**config.mk**
```make
export PLATFORM = asap7
export DESIGN_NAME = apple1_ps2_keyboard
export DESIGN_NICKNAME = d
export VERILOG_FILES = /design/src/rtl/apple1_ps2_keyboard.sv
export SDC_FILE = /design/constraint.sdc
export NUM_CORES = 1
export LEC_CHECK = 0
export BUFFER_PORTS_ARGS = -buffer_cell BUFx3_ASAP7_75t_R
export CAP_MARGIN = 20
export CORE_ASPECT_RATIO = 0.5
export CORE_MARGIN = 0.75
export CORE_UTILIZATION = 53
export CORNER = WC
export CTS_CLUSTER_DIAMETER = 30
export DETAILED_ROUTE_END_ITERATION = 8
export GPL_TIMING_DRIVEN = 0
export PLACE_DENSITY = 0.75
export RECOVER_POWER = 25
export SLEW_MARGIN = 30
export SYNTH_ARGS = -nofsm -noshare
export SYNTH_HDL_FRONTEND = slang
export SYNTH_SLANG_ARGS = --single-unit
```
**constraint.sdc**
```tcl
# times in ps, capacitances in fF
create_clock -name sys_clock -period 1140 [get_ports sys_clock]
set_input_delay 57 -clock sys_clock [delete_from_list [all_inputs] [get_ports sys_clock]]
set_output_delay 57 -clock sys_clock [all_outputs]
set_load 1 [all_outputs]
```
**src/rtl/apple1_ps2_keyboard.sv**
```systemverilog
// PS/2 set-2 keyboard receiver and Apple-1 ASCII translator with a small key FIFO.
// Valid/ready semantics on the CPU side: kbd_ready is the valid flag for kbd_data;
// a kbd_rd strobe while kbd_ready=1 consumes the head entry, and the next entry
// (or 0 when empty) is visible on the following cycle. kbd_rd while empty is ignored.
module apple1_ps2_keyboard #(
  parameter int FIFO_DEPTH     = 4,
  parameter int TIMEOUT_CYCLES = 114545
) (
  input  logic       sys_clock,
  input  logic       reset,
  input  logic       ps2_clk,
  input  logic       ps2_din,
  input  logic       kbd_rd,
  output logic [6:0] kbd_data,
  output logic       kbd_ready,
  output logic       cls_pulse,
  output logic       reset_req,
  output logic       frame_err
);

  localparam int PW = $clog2(FIFO_DEPTH);
  localparam int TW = $clog2(TIMEOUT_CYCLES + 1);
  localparam logic [TW-1:0] TMO_LAST = TW'(TIMEOUT_CYCLES - 1);
  localparam logic [PW:0]   DEPTH_C  = (PW + 1)'(FIFO_DEPTH);

  localparam logic [1:0] ST_IDLE  = 2'd0;
  localparam logic [1:0] ST_SHIFT = 2'd1;
  localparam logic [1:0] ST_CHECK = 2'd2;

  // Two-stage synchronizers plus a delayed copy of the clock for edge detection.
  logic clk_s1_q, clk_s2_q, clk_prev_q, din_s1_q, din_s2_q;
  always_ff @(posedge sys_clock or posedge reset) begin
    if (reset) begin
      clk_s1_q   <= 1'b1;
      clk_s2_q   <= 1'b1;
      clk_prev_q <= 1'b1;
      din_s1_q   <= 1'b1;
      din_s2_q   <= 1'b1;
    end else begin
      clk_s1_q   <= ps2_clk;
      clk_s2_q   <= clk_s1_q;
      clk_prev_q <= clk_s2_q;
      din_s1_q   <= ps2_din;
      din_s2_q   <= din_s1_q;
    end
  end

  logic fall_edge;
  assign fall_edge = clk_prev_q & ~clk_s2_q;

  // Receiver: shift register fills from the top, so after 10 edges
  // [7:0] is the data byte, [8] parity and [9] the stop bit.
  logic [1:0]    state_q, state_d;
  logic [3:0]    bit_cnt_q, bit_cnt_d;
  logic [9:0]    shreg_q, shreg_d;
  logic [TW-1:0] tmo_q, tmo_d;
  logic          rx_valid_q, rx_valid_d;
  logic [7:0]    rx_byte_q, rx_byte_d;
  logic          frame_err_q, frame_err_d;

  // Receiver next-state: start detect, bit collection, timeout, frame check.
  always_comb begin
    state_d     = state_q;
    bit_cnt_d   = bit_cnt_q;
    shreg_d     = shreg_q;
    tmo_d       = tmo_q;
    rx_valid_d  = 1'b0;
    rx_byte_d   = rx_byte_q;
    frame_err_d = 1'b0;
    case (state_q)
      ST_IDLE: begin
        tmo_d = '0;
        if (fall_edge && !din_s2_q) begin
          state_d   = ST_SHIFT;
          bit_cnt_d = 4'd0;
        end
      end
      ST_SHIFT: begin
        if (fall_edge) begin
          shreg_d   = {din_s2_q, shreg_q[9:1]};
          tmo_d     = '0;
          bit_cnt_d = bit_cnt_q + 4'd1;
          if (bit_cnt_q == 4'd9) state_d = ST_CHECK;
        end else if (tmo_q == TMO_LAST) begin
          state_d = ST_IDLE;
          tmo_d   = '0;
        end else begin
          tmo_d = tmo_q + 1'b1;
        end
      end
      ST_CHECK: begin
        state_d = ST_IDLE;
        if ((^shreg_q[8:0]) && shreg_q[9]) begin
          rx_valid_d = 1'b1;
          rx_byte_d  = shreg_q[7:0];
        end else begin
          frame_err_d = 1'b1;
        end
      end
      default: state_d = ST_IDLE;
    endcase
  end

  // Receiver state registers.
  always_ff @(posedge sys_clock or posedge reset) begin
    if (reset) begin
      state_q     <= ST_IDLE;
      bit_cnt_q   <= 4'd0;
      shreg_q     <= 10'd0;
      tmo_q       <= '0;
      rx_valid_q  <= 1'b0;
      rx_byte_q   <= 8'd0;
      frame_err_q <= 1'b0;
    end else begin
      state_q     <= state_d;
      bit_cnt_q   <= bit_cnt_d;
      shreg_q     <= shreg_d;
      tmo_q       <= tmo_d;
      rx_valid_q  <= rx_valid_d;
      rx_byte_q   <= rx_byte_d;
      frame_err_q <= frame_err_d;
    end
  end

  // Scan code to {hit, ascii}. Letters ignore shift and honour ctrl; everything
  // else honours shift and has lowercase-range results folded down by 0x20.
  function automatic logic [7:0] translate(input logic [7:0] sc, input logic sh, input logic ct);
    logic       hit;
    logic [6:0] a;
    hit = 1'b1;
    case (sc)
      8'h1C: a = 7'h41;  8'h32: a = 7'h42;  8'h21: a = 7'h43;  8'h23: a = 7'h44;
      8'h24: a = 7'h45;  8'h2B: a = 7'h46;  8'h34: a = 7'h47;  8'h33: a = 7'h48;
      8'h43: a = 7'h49;  8'h3B: a = 7'h4A;  8'h42: a = 7'h4B;  8'h4B: a = 7'h4C;
      8'h3A: a = 7'h4D;  8'h31: a = 7'h4E;  8'h44: a = 7'h4F;  8'h4D: a = 7'h50;
      8'h15: a = 7'h51;  8'h2D: a = 7'h52;  8'h1B: a = 7'h53;  8'h2C: a = 7'h54;
      8'h3C: a = 7'h55;  8'h2A: a = 7'h56;  8'h1D: a = 7'h57;  8'h22: a = 7'h58;
      8'h35: a = 7'h59;  8'h1A: a = 7'h5A;
      default: a = 7'h00;
    endcase
    if (a != 7'h00) begin
      if (ct) a = a & 7'h1F;
    end else begin
      case (sc)
        8'h16: a = sh ? 7'h21 : 7'h31;  8'h1E: a = sh ? 7'h40 : 7'h32;
        8'h26: a = sh ? 7'h23 : 7'h33;  8'h25: a = sh ? 7'h24 : 7'h34;
        8'h2E: a = sh ? 7'h25 : 7'h35;  8'h36: a = sh ? 7'h5E : 7'h36;
        8'h3D: a = sh ? 7'h26 : 7'h37;  8'h3E: a = sh ? 7'h2A : 7'h38;
        8'h46: a = sh ? 7'h28 : 7'h39;  8'h45: a = sh ? 7'h29 : 7'h30;
        8'h4E: a = sh ? 7'h5F : 7'h2D;  8'h55: a = sh ? 7'h2B : 7'h3D;
        8'h54: a = sh ? 7'h7B : 7'h5B;  8'h5B: a = sh ? 7'h7D : 7'h5D;
        8'h4C: a = sh ? 7'h3A : 7'h3B;  8'h52: a = sh ? 7'h22 : 7'h27;
        8'h41: a = sh ? 7'h3C : 7'h2C;  8'h49: a = sh ? 7'h3E : 7'h2E;
        8'h4A: a = sh ? 7'h3F : 7'h2F;  8'h5D: a = sh ? 7'h7C : 7'h5C;
        8'h0E: a = sh ? 7'h7E : 7'h60;
        8'h5A: a = 7'h0D;  8'h29: a = 7'h20;  8'h76: a = 7'h1B;  8'h66: a = 7'h5F;
        default: hit = 1'b0;
      endcase
      if (a[6:5] == 2'b11) a[5] = 1'b0;
    end
    return {hit, a};
  endfunction

  logic       ext_q, ext_d, brk_q, brk_d, shift_q, shift_d, ctrl_q, ctrl_d;
  logic       cls_q, cls_d, rreq_q, rreq_d;
  logic       push;
  logic [6:0] push_data;
  logic [7:0] xl;

  // Decoder: prefix flags, modifier tracking and hotkeys, one byte per cycle.
  always_comb begin
    ext_d     = ext_q;
    brk_d     = brk_q;
    shift_d   = shift_q;
    ctrl_d    = ctrl_q;
    cls_d     = 1'b0;
    rreq_d    = 1'b0;
    push      = 1'b0;
    xl        = translate(rx_byte_q, shift_q, ctrl_q);
    push_data = xl[6:0];
    if (rx_valid_q) begin
      if (rx_byte_q == 8'hE0) ext_d = 1'b1;
      else if (rx_byte_q == 8'hF0) brk_d = 1'b1;
      else begin
        ext_d = 1'b0;
        brk_d = 1'b0;
        if (!ext_q && (rx_byte_q == 8'h12 || rx_byte_q == 8'h59)) shift_d = !brk_q;
        else if (rx_byte_q == 8'h14) ctrl_d = !brk_q;
        else if (!brk_q && !ext_q) begin
          if (rx_byte_q == 8'h05) cls_d = 1'b1;
          else if (rx_byte_q == 8'h07) rreq_d = 1'b1;
          else push = xl[7];
        end
      end
    end
  end

  // FIFO: registered array, head read combinationally.
  logic [6:0]    mem_q [FIFO_DEPTH];
  logic [6:0]    mem_d [FIFO_DEPTH];
  logic [PW-1:0] rd_q, rd_d, wr_q, wr_d;
  logic [PW:0]   cnt_q, cnt_d;
  logic          pop, wr_en;

  assign pop   = kbd_rd && (cnt_q != '0);
  assign wr_en = push && ((cnt_q != DEPTH_C) || pop);

  // FIFO next-state; a full FIFO still accepts a push when a pop frees the slot.
  always_comb begin
    mem_d = mem_q;
    rd_d  = rd_q;
    wr_d  = wr_q;
    cnt_d = cnt_q;
    if (wr_en) begin
      mem_d[wr_q] = push_data;
      wr_d        = wr_q + 1'b1;
    end
    if (pop) rd_d = rd_q + 1'b1;
    case ({wr_en, pop})
      2'b10:   cnt_d = cnt_q + 1'b1;
      2'b01:   cnt_d = cnt_q - 1'b1;
      default: cnt_d = cnt_q;
    endcase
  end

  // Decoder and FIFO registers.
  always_ff @(posedge sys_clock or posedge reset) begin
    if (reset) begin
      ext_q   <= 1'b0;
      brk_q   <= 1'b0;
      shift_q <= 1'b0;
      ctrl_q  <= 1'b0;
      cls_q   <= 1'b0;
      rreq_q  <= 1'b0;
      rd_q    <= '0;
      wr_q    <= '0;
      cnt_q   <= '0;
      for (int i = 0; i < FIFO_DEPTH; i++) mem_q[i] <= 7'h00;
    end else begin
      ext_q   <= ext_d;
      brk_q   <= brk_d;
      shift_q <= shift_d;
      ctrl_q  <= ctrl_d;
      cls_q   <= cls_d;
      rreq_q  <= rreq_d;
      rd_q    <= rd_d;
      wr_q    <= wr_d;
      cnt_q   <= cnt_d;
      mem_q   <= mem_d;
    end
  end

  assign kbd_ready = (cnt_q != '0);
  assign kbd_data  = kbd_ready ? mem_q[rd_q] : 7'h00;
  assign cls_pulse = cls_q;
  assign reset_req = rreq_q;
  assign frame_err = frame_err_q;

endmodule

```
=== Yosys cells after proc, flatten, opt, wreduce, memory -nomap -nowiden ===
Memory sizes are Yosys's and may differ from the RTL's.
Cells that the tools add are included.

* $add $sub $neg: 6
* Magnitude comparators: 3
* Eq/ne operators: 45
* Mux-type cells: 78
* Bitwise logic cells: 7
* Reductions and logical operators: 27

{| class="wikitable"
|+ Operators by type and width
! operator !! number
|-
| $pmux 7 s25 || 1
|-
| $eq 8x7->1 const B || 16
|-
| $mux 7 || 11
|-
| $mux 5 || 13
|-
| $eq 8x6->1 const B || 7
|-
| $mux 1 || 34
|-
| $mux 17 || 2
|-
| $pmux 17 s2 || 1
|-
| $eq 8x5->1 const B || 4
|-
| $bwmux 28 || 1
|-
| $reduce_or 25->1 || 1
|-
| $mux 6 || 3
|-
| $add 17x1->17 const B || 1
|-
| $eq 17x17->1 const B || 1
|-
| $eq 8x3->1 const B || 2
|-
| $eq 8x8->1 const B || 2
|-
| $bmux 7 s2 || 1
|-
| $demux 7 s2 || 1
|-
| $ne 3x3->1 const B || 3
|-
| $reduce_xor 9->1 || 1
|-
| $eq 8x4->1 const B || 1
|-
| $mux 2 || 4
|-
| $mux 4 || 2
|-
| $pmux 4 s2 || 1
|-
| 27 further kinds || 52
|}

* Register bits after elaboration: 89
* ROM bits: 768
* Bits of input ports: 5
* Output and inout port bits: 11
* Logic and storage cells: 192
* Memories kept: 1

{| class="wikitable"
|+ Memory list
! name !! words !! width !! rd ports !! clocked after memory_dff !! write ports !! RTL line !! RTL
|-
| (no name shown) || 128 || 6 || 1 || 0 || 0 || 131 || <nowiki>case (sc)</nowiki>
|}

=== Depth between registers and ports, before layout ===
Gate-level depths: netlist of run 1.

* Depth after elaboration: 15
* Mapped depth: 11
* Mapped depth without buffers: 9

=== Worst setup path before layout of run 1 ===
Ideal clock, no wire load.

* Path kind: reg-to-reg
* From: reg rx_byte_q[2]
* To: reg cnt_q[1]
* Arrival: 526.1 ps
* Required time: 1099.8 ps
* Slack: 573.7 ps
* Stages on the path, launching flop included: 11
* Buffers on the path: 2
* Period minus slack after synthesis: 566.3 ps
* Cells stage by stage: DFFASRHQNx1 NOR2x2 AND3x1 BUFx3 AO32x1 OR3x2 NOR3x2 AO21x1 BUFx6f AO22x1 XNOR2x1

* Longest elaborated chain between the ends: 15

{| class="wikitable"
|+ RTL lines
! item !! RTL line !! RTL
|-
| start: declaration || 58 || <nowiki>logic [7:0] rx_byte_q, rx_byte_d;</nowiki>
|-
| start signal: assignment || 120 || <nowiki>rx_byte_q <= rx_byte_d;</nowiki>
|-
| $mem_v2 128x6 (tied with other cells) || - ||
|-
| $mux 7 / $reduce_or 25->1 (equally long branches) || - ||
|-
| $reduce_bool 7->1 / $mux 1 (equally long branches) || 141, 144 ||
|-
| $mux 1 || 141 || <nowiki>if (a != 7'h00) begin</nowiki>
|-
| $mux 1 || 191 || <nowiki>else if (rx_byte_q == 8'h07) rreq_d = 1'b1;</nowiki>
|-
| $mux 1 || 190 || <nowiki>if (rx_byte_q == 8'h05) cls_d = 1'b1;</nowiki>
|-
| $mux 1 || 189 || <nowiki>else if (!brk_q && !ext_q) begin</nowiki>
|-
| $mux 1 || 188 || <nowiki>else if (rx_byte_q == 8'h14) ctrl_d = !brk_q;</nowiki>
|-
| $mux 1 || 187 || <nowiki>if (!ext_q && (rx_byte_q == 8'h12 || rx_byte_q == 8'h59)) shift_d = !brk_q;</nowiki>
|-
| $mux 1 || 183 || <nowiki>else if (rx_byte_q == 8'hF0) brk_d = 1'b1;</nowiki>
|-
| $mux 1 * || 182 || <nowiki>if (rx_byte_q == 8'hE0) ext_d = 1'b1;</nowiki>
|-
| $mux 1 * || 181 || <nowiki>if (rx_valid_q) begin</nowiki>
|-
| $logic_and 1x1->1 * || 206 || <nowiki>assign wr_en = push && ((cnt_q != DEPTH_C) || pop);</nowiki>
|-
| $eq 2x1->1 / $eq 2x2->1 (equally long branches) || 219 || <nowiki>case ({wr_en, pop})</nowiki>
|-
| $pmux 3 s2 / $reduce_bool 2->1 (equally long branches) || - ||
|-
| end signal: assignment || 248 || <nowiki>cnt_q <= cnt_d;</nowiki>
|-
| end: declaration || 202 || <nowiki>logic [PW:0] cnt_q, cnt_d;</nowiki>
|}

Every way passes the cells marked *; elsewhere a longest branch is shown, timed or not.
A chain may end at the register's enable or synchronous reset.

=== Final worst setup path of run 1 ===
Ends and elaborated chain as after synthesis.

==> run summary, run 1 <==
via count - 5903
M4 usage - 0.02235
DP Area - 92.79 um^2
RSZ-0062 raised after global routing - false
total gr overflow - 0
largest net degree at the start of global routing - 27
final WL - 1529 um
number of cells on the worst hold path - 4
Post-synth ARST share - 1.000
max capacitance violation total - 0
post-route ant nets - 0
YS warnings - 1
most frequent cells after synthesis - DFFASRHQNx1 (89), NAND2x1 (62), OA21x2 (58)
biggest area consumer among synthesized cells - DFFASRHQNx1
GRT M2 Usage - 0.2217
Worst-path clk slew - 46 ps
TritonCTS Buffers - 9
Worst Hold Slack - 31.79 ps
Period minus WS final - 624.5 ps
Final Wtd Congestion - 0.5842
Crit Path Max Fanout - 10
Rel. slew slack - 0.1523
GR peak layer - M2
via count of the first global-routing pass - 5348
Max VDD drop - 0.0008834 V
vias per inst - 7.453
first-pass GRT wire length - 2536 um
top area cells in the synthesized netlist - DFFASRHQNx1 (40%), OA21x2 (7.0%), NAND2x1 (6.4%)
Final Skew - 8.606 ps
number of diodes - 0
CP Class - reg2reg
PD cells - 2146 nW/um^2
Synth Register Bits - 89
P_leak - 1163 nW
CTS tree - done
# clock sinks - 89
core area - 154.4 um^2
hold endpoint - din_s1_q$_DFF_PP1_
Final Hold Fails - 0
fraction of layout cells with a size suffix above 1 - 0.3640
Fillers - 829
Final setup viols - 0
Total GRT Usage - 0.09381
clock root cell - BUFx4
Non-Filler Instances - 792
Critical Path RT - 1202 ps
Post-DP HPWL - 1135 um
Critical Path End Type - flop
post-synth top area share - 0.3971
count leader, synth - DFFASRHQNx1
Initial DRC Count - 175
FP Rows - 32
Die Footprint - 202.8 um^2
Final Slew Violations - 0
Die Y - 10.45 um
CP cell instances - NOR2x2, AND3x1, BUFx3, AO32x1, OR3x2, NOR3x2, AO21x1, BUFx6f, AO22x1, XNOR2x1
M3 Use GR - 0.1958
slew of the pin with the lowest slew margin - 271.3 ps
Initial Utilization - 0.5501
port bufs - 14
Distinct cells, synth - 50
Hold Crit Class - in2reg
post-synthesis sequential area ratio - 0.3971
status - finished clean
top_reg_cell synth - DFFASRHQNx1
Worst Hold Launch - ps2_din
placed instance count - 768
Clock Tree Buf Depth - 2
DIE WIDTH - 19.41 um
synthesized area - 84.96 um^2
Final Cycle Share - 0.5478
area delta synth->final - 11.70%
Startpoint Class - flop
# DRC - 0
H-tree depth - 3
Worst path max stage delay - 136 ps
CP Data Arrival Time - 687 ps
Nets - 728
Clk Latency, worst-skew pair - 98 ps
Synth Instances - 599
Fin Setup TNS - 0 ps
CTS resizes - 0
number of setup buffers added after CTS - 0
achievable frequency - 1601 MHz
Avg Cell Area, Syn - 0.1418 um^2
FF-to-FF Start - rx_byte_q[2]$_DFFE_PP0P_
Reg2Reg Capture Point - cnt_q[1]$_DFFE_PP0P_
R2R cell count - 10
DR pass1 iterations - 4
fin area - 94.90 um^2
# IOs - 16
CP max-delay cell - DFFASRHQNx1
DR WL/cell - 1.931 um
Reg2Reg Setup Slack - 516 ps
-- timing repair --
| item | CTS | global route |
|---|---|---|
| endpoints found under the setup margin | 0 | 0 |
| hold buffers | 6 | 2 |
| hold endpoints to repair | 21 | 2 |
-- per-layer routing --
layer | vias up | wire length, um
M6 | 0 | 0
M3 | 352 | 782
M2 | 3265 | 585
M1 | 2255 | -
M7 | - | 0
M4 | 31 | 141
M5 | 0 | 20
-- worst max-delay path: cells and delay by family (launching register included) --
| family | cells | cell delay (ps) |
|---|---|---|
| AOI/OAI and AO/OA | 3 | 140 |
| xor gates and xnor gates | 1 | 35 |
| buffers and inverters | 2 | 75 |
| DFF | 1 | 136 |
| and+or+nand+nor | 4 | 201 |
-- layout make-up --
type                    count  area (um^2)  share of cell area
repair buffers             25        2.172             0.02289
clock inverters             5       0.7582            0.007989
well taps                  64        1.866             0.01967
inverters                  53        2.537             0.02673
tie cells                  89        3.893             0.04102
flip-flops and latches     89        33.74              0.3555
clock buffers              11        1.298             0.01367
multi-input cells         424        45.20              0.4763
plain buffers              32        3.441             0.03626
-- worst max path at each step --
| stage | start | endpoint | slack (ps) | cells past startpoint |
|---|---|---|---|---|
| 3_3_place_gp | reset | din_s1_q$_DFF_PP1_ | 359 | 2 |
| 3_5_place_dp | rx_byte_q[2]$_DFFE_PP0P_ | cnt_q[1]$_DFFE_PP0P_ | 530 | 10 |
| 6_report | rx_byte_q[2]$_DFFE_PP0P_ | cnt_q[1]$_DFFE_PP0P_ | 516 | 10 |
| 5_1_grt | rx_byte_q[2]$_DFFE_PP0P_ | cnt_q[1]$_DFFE_PP0P_ | 499 | 10 |
| 2_1_floorplan | reset | clk_prev_q$_DFF_PP1_ | 529 | 1 |
| 4_1_cts | rx_byte_q[2]$_DFFE_PP0P_ | cnt_q[1]$_DFFE_PP0P_ | 522 | 10 |
-- power breakdown --
part           internal (mW)  switching [mW]  total (mW)  leakage [nW]
Sequential            0.0662          0.0112      0.0776           214
Clock                 0.0189          0.0270      0.0459          32.1
Combinational         0.0463          0.0329      0.0801           917
-- placed cells by master, fill, tap and decap left out, types with 3 or more instances in the layout --
cell type,instances
AND2x4,3
BUFx3,17
AOI21x1,15
BUFx12f,4
BUFx6f,5
XNOR2x2,12
AND2x2,39
OR5x1,3
INVx6,3
OA21x2,58
AND3x1,37
NAND2x1,62
AO32x1,10
AO21x1,27
AO211x2,5
NOR2x1,11
XNOR2x1,3
INVx1,47
OR2x2,10
OAI21x1,11
AO221x1,5
AO222x2,3
TIEHIx1,89
AND4x1,12
OR4x1,10
DFFASRHQNx1,89
AND3x2,5
OR3x1,26
AND4x2,3
BUFx2,29
INVx2,4
OR3x2,3
OA211x2,23
BUFx4,9
XOR2x2,9
-- cell families after synthesis --
family / synth area share
xor+xnor: 0.04582
simple gates: 0.2627
other cells: 0.0005148
flops: 0.3971
compound gates: 0.2234
buf+inv: 0.07036
-- sequential cells by signal (all words and copies together), names as in the netlist, 2 cells and up --
name,flops
rd_q,2
cnt_q,3
wr_q,2
bit_cnt_q,4
shreg_q,10
state_q,2
mem_q,28
tmo_q,17
rx_byte_q,8
-- stage by stage --
| stage | util | setup WS [ps] | total power, mW |
|---|---|---|---|
| after global placement | 0.5951 | 359.0 | 0.1585 |
| after global routing | 0.6145 | 498.6 | 0.2112 |
| final | 0.6145 | 515.5 | 0.2036 |
| after floorplan | - | 529.0 | 0.1444 |
| after CTS | 0.6170 | 521.5 | 0.2052 |
| after detailed placement | 0.6008 | 530.0 | 0.1598 |
Note: power is estimated with default switching activity, not from simulation.
==> run 2: changes to the inputs <==
--- a/config.mk
+++ b/config.mk
@@ -14,7 +14,7 @@
 export CTS_CLUSTER_DIAMETER = 30
 export DETAILED_ROUTE_END_ITERATION = 8
 export GPL_TIMING_DRIVEN = 0
-export PLACE_DENSITY = 0.75
+export PLACE_DENSITY = 0.77
 export RECOVER_POWER = 25
 export SLEW_MARGIN = 30
 export SYNTH_ARGS = -nofsm -noshare
==> constraint.sdc (replaced) <==
# times in ps, capacitances in fF
create_clock -name sys_clock -period 570 [get_ports sys_clock]
set_input_delay 28.5 -clock sys_clock [delete_from_list [all_inputs] [get_ports sys_clock]]
set_output_delay 28.5 -clock sys_clock [all_outputs]
set_load 1 [all_outputs]
==> run 2 against run 1 <==
Clock skew up 0.40 ps. Clock-buffer cell count decreased by 1. Worst hold slack lost 27 ps. Core utilization grew 2.1 points. Register-to-register slack got worse by 510 ps. Fmax is 12% higher. Critical path depth did not move. Global-route usage rose by 0.29 points. Critical endpoint unchanged. Largest power group unchanged.
==> run summary, run 2 (synthesis gave the netlist of run 1 again) <==
status - finished clean
Final setup viols - 0
fraction of layout cells with a size suffix above 1 - 0.4063
pre-CTS WS - -40.45 ps
Final Hold Fails - 0
first-pass GRT wire length - 2618 um
Worst-path clk slew - 47 ps
Seq pwr share - 0.382
total gr overflow - 0
Max VDD drop - 0.001833 V
slew of the pin with the lowest slew margin - 283.3 ps
DIE WIDTH - 19.41 um
Hold Crit Class - in2reg
area delta synth->final - 15.51%
vias per inst - 7.444
commonest non-fill, non-tap cells in the layout - DFFASRHQNx1 (89), TIEHIx1 (89), NAND2x1 (62)
R2R cell count - 10
Reg2Reg Capture Point - cnt_q[1]$_DFFE_PP0P_
routed wl M4 - 160 um
hold endpoint - rd_q[1]$_DFFE_PP0P_
Clock Tree Buf Depth - 2
Logic pwr share - 0.404
# DRC - 0
Initial Utilization - 0.5501
post-route ant nets - 0
# clock sinks - 89
core area - 154.4 um^2
DP Area - 92.61 um^2
port bufs - 14
CP Class - reg2reg
PD cells - 4117 nW/um^2
Total GRT Usage - 0.09672
via count of the first global-routing pass - 5487
FF-to-FF Start - rx_byte_q[1]$_DFFE_PP0P_
FP Rows - 32
fin area - 98.14 um^2
M3 routed WL - 813 um
Clk Latency, worst-skew pair - 98 ps
largest net degree at the start of global routing - 42
sw frac - 0.3501
Top Registers - mem_q: 28 flops, tmo_q: 17 flops, shreg_q: 10 flops
Nets - 768
TritonCTS Buffers - 9
Startpoint Class - flop
final WL - 1586 um
H-tree depth - 3
Clock Power Share - 0.214
DR pass1 iterations - 4
Cell Int Power - 0.2613 mW
Rel. slew slack - 0.1147
Critical Path RT - 632 ps
Final Cycle Share - 0.9818
CP Data Arrival Time - 622 ps
Biggest register - mem_q
Period minus WS final - 559.6 ps
Psw - 0.1415 mW
P_leak - 1252 nW
max capacitance violation total - 0
Routed M2 length - 586 um
Final Worst Setup Slack - 10.37 ps
Final Wtd Congestion - 0.5862
# IOs - 16
Critical Path End Type - flop
Die Footprint - 202.8 um^2
Fillers - 816
Crit Path Max Fanout - 6
number of diodes - 0
CTS tree - done
Worst Hold Slack - 5.118 ps
number of cells on the worst hold path - 3
via count - 6193
clock root cell - BUFx4
fin util - 0.6355
Post-DP HPWL - 1125 um
Worst Hold Launch - kbd_rd
max reg flops - 28
Final Skew - 9.002 ps
Final Slew Violations - 0
Initial DRC Count - 140
Die Y - 10.45 um
achievable frequency - 1787 MHz
Reg2Reg Setup Slack - 10 ps
DR WL/cell - 1.906 um
==> run 2: cell types whose count changed in the layout (fill, tap and decap cells not counted), moves of 2 or more <==
cell	before	now
BUFx12	0	2
INVx1	47	45
BUFx12f	4	1
AND3x1	37	35
AO22x1	2	0
AO22x2	1	3
BUFx6f	5	10
BUFx3	17	25
BUFx2	29	58
==> run 2: layer usage <==
| metal | track usage | vias up | share of wire |
|---|---|---|---|
| M5 | 0.01408 | 0 | 0.016 |
| M4 | 0.02235 | 41 | 0.10 |
| M6 | 0 | 0 | 0 |
| M2 | 0.2241 | 3402 | 0.37 |
| M7 | 0 | - | 0 |
| M1 | - | 2334 | - |
| M3 | 0.2076 | 416 | 0.51 |
==> run 2: how the worst max path moves through the flow <==
stage	from	to	slack (ps)	depth (start not counted)
after global placement	rx_byte_q[2]$_DFFE_PP0P_	cnt_q[1]$_DFFE_PP0P_	-41	10
after global routing	rx_byte_q[1]$_DFFE_PP0P_	cnt_q[1]$_DFFE_PP0P_	-2	10
after floorplan	rx_byte_q[2]$_DFFE_PP0P_	cnt_q[1]$_DFFE_PP0P_	4	10
after detailed placement	rx_byte_q[2]$_DFFE_PP0P_	cnt_q[1]$_DFFE_PP0P_	-40	10
final	rx_byte_q[1]$_DFFE_PP0P_	cnt_q[1]$_DFFE_PP0P_	10	10
after CTS	rx_byte_q[1]$_DFFE_PP0P_	cnt_q[1]$_DFFE_PP0P_	0.1	10
==> run 2: through the flow <==
step | power [mW] | setup TNS (ps) | instances
finish | 0.4041 | 0 | 832
global route | 0.4206 | -4.858 | 832
CTS | 0.4040 | 0 | 815
detailed placement | 0.3174 | -961.0 | 767
global placement | 0.3146 | -970.2 | 765
floorplan | 0.2874 | 0 | 687
==> run 2: final cells by class <==
cell class / instances / area, um^2 / area share
clock inverters: 6 / 0.8019 / 0.008171
flip-flops and latches: 89 / 33.74 / 0.3438
plain buffers: 32 / 3.587 / 0.03655
repair buffers: 65 / 5.132 / 0.05230
well taps: 64 / 1.866 / 0.01902
multi-input cells: 424 / 45.37 / 0.4623
tie cells: 89 / 3.893 / 0.03967
clock buffers: 10 / 1.123 / 0.01144
inverters: 53 / 2.624 / 0.02674
==> run 2: power groups by stage <==
stage               sequential [mW]  clock [mW]  combinational [mW]
floorplan                     0.156           0               0.132
global placement              0.159           0               0.156
detailed placement            0.159           0               0.159
CTS                           0.155      0.0883               0.161
global route                  0.156      0.0927               0.172
finish                        0.155      0.0864               0.163
==> run 2: timing repair <==
| action | 4_1_cts | 5_1_grt |
|---|---|---|
| pin swaps | 8 | 12 |
| endpoints found under the setup margin | 29 | 30 |
| cloned | 0 | 0 |
| hold buffers | 11 | 0 |
| setup buffers | 21 | 17 |
| resized for setup | 6 | 11 |
| hold endpoints to repair | 91 | 0 |
==> run 2: worst max-delay path, cell delays in order (launching register included) <==
cell	delay [ps]
DFFASRHQNx1	123
BUFx3	46
XOR2x2	42
OA21x2	39
AO22x2	44
AO221x2	66
NOR3x2	28
AO21x1	39
BUFx6f	30
AO22x2	36
XNOR2x1	32
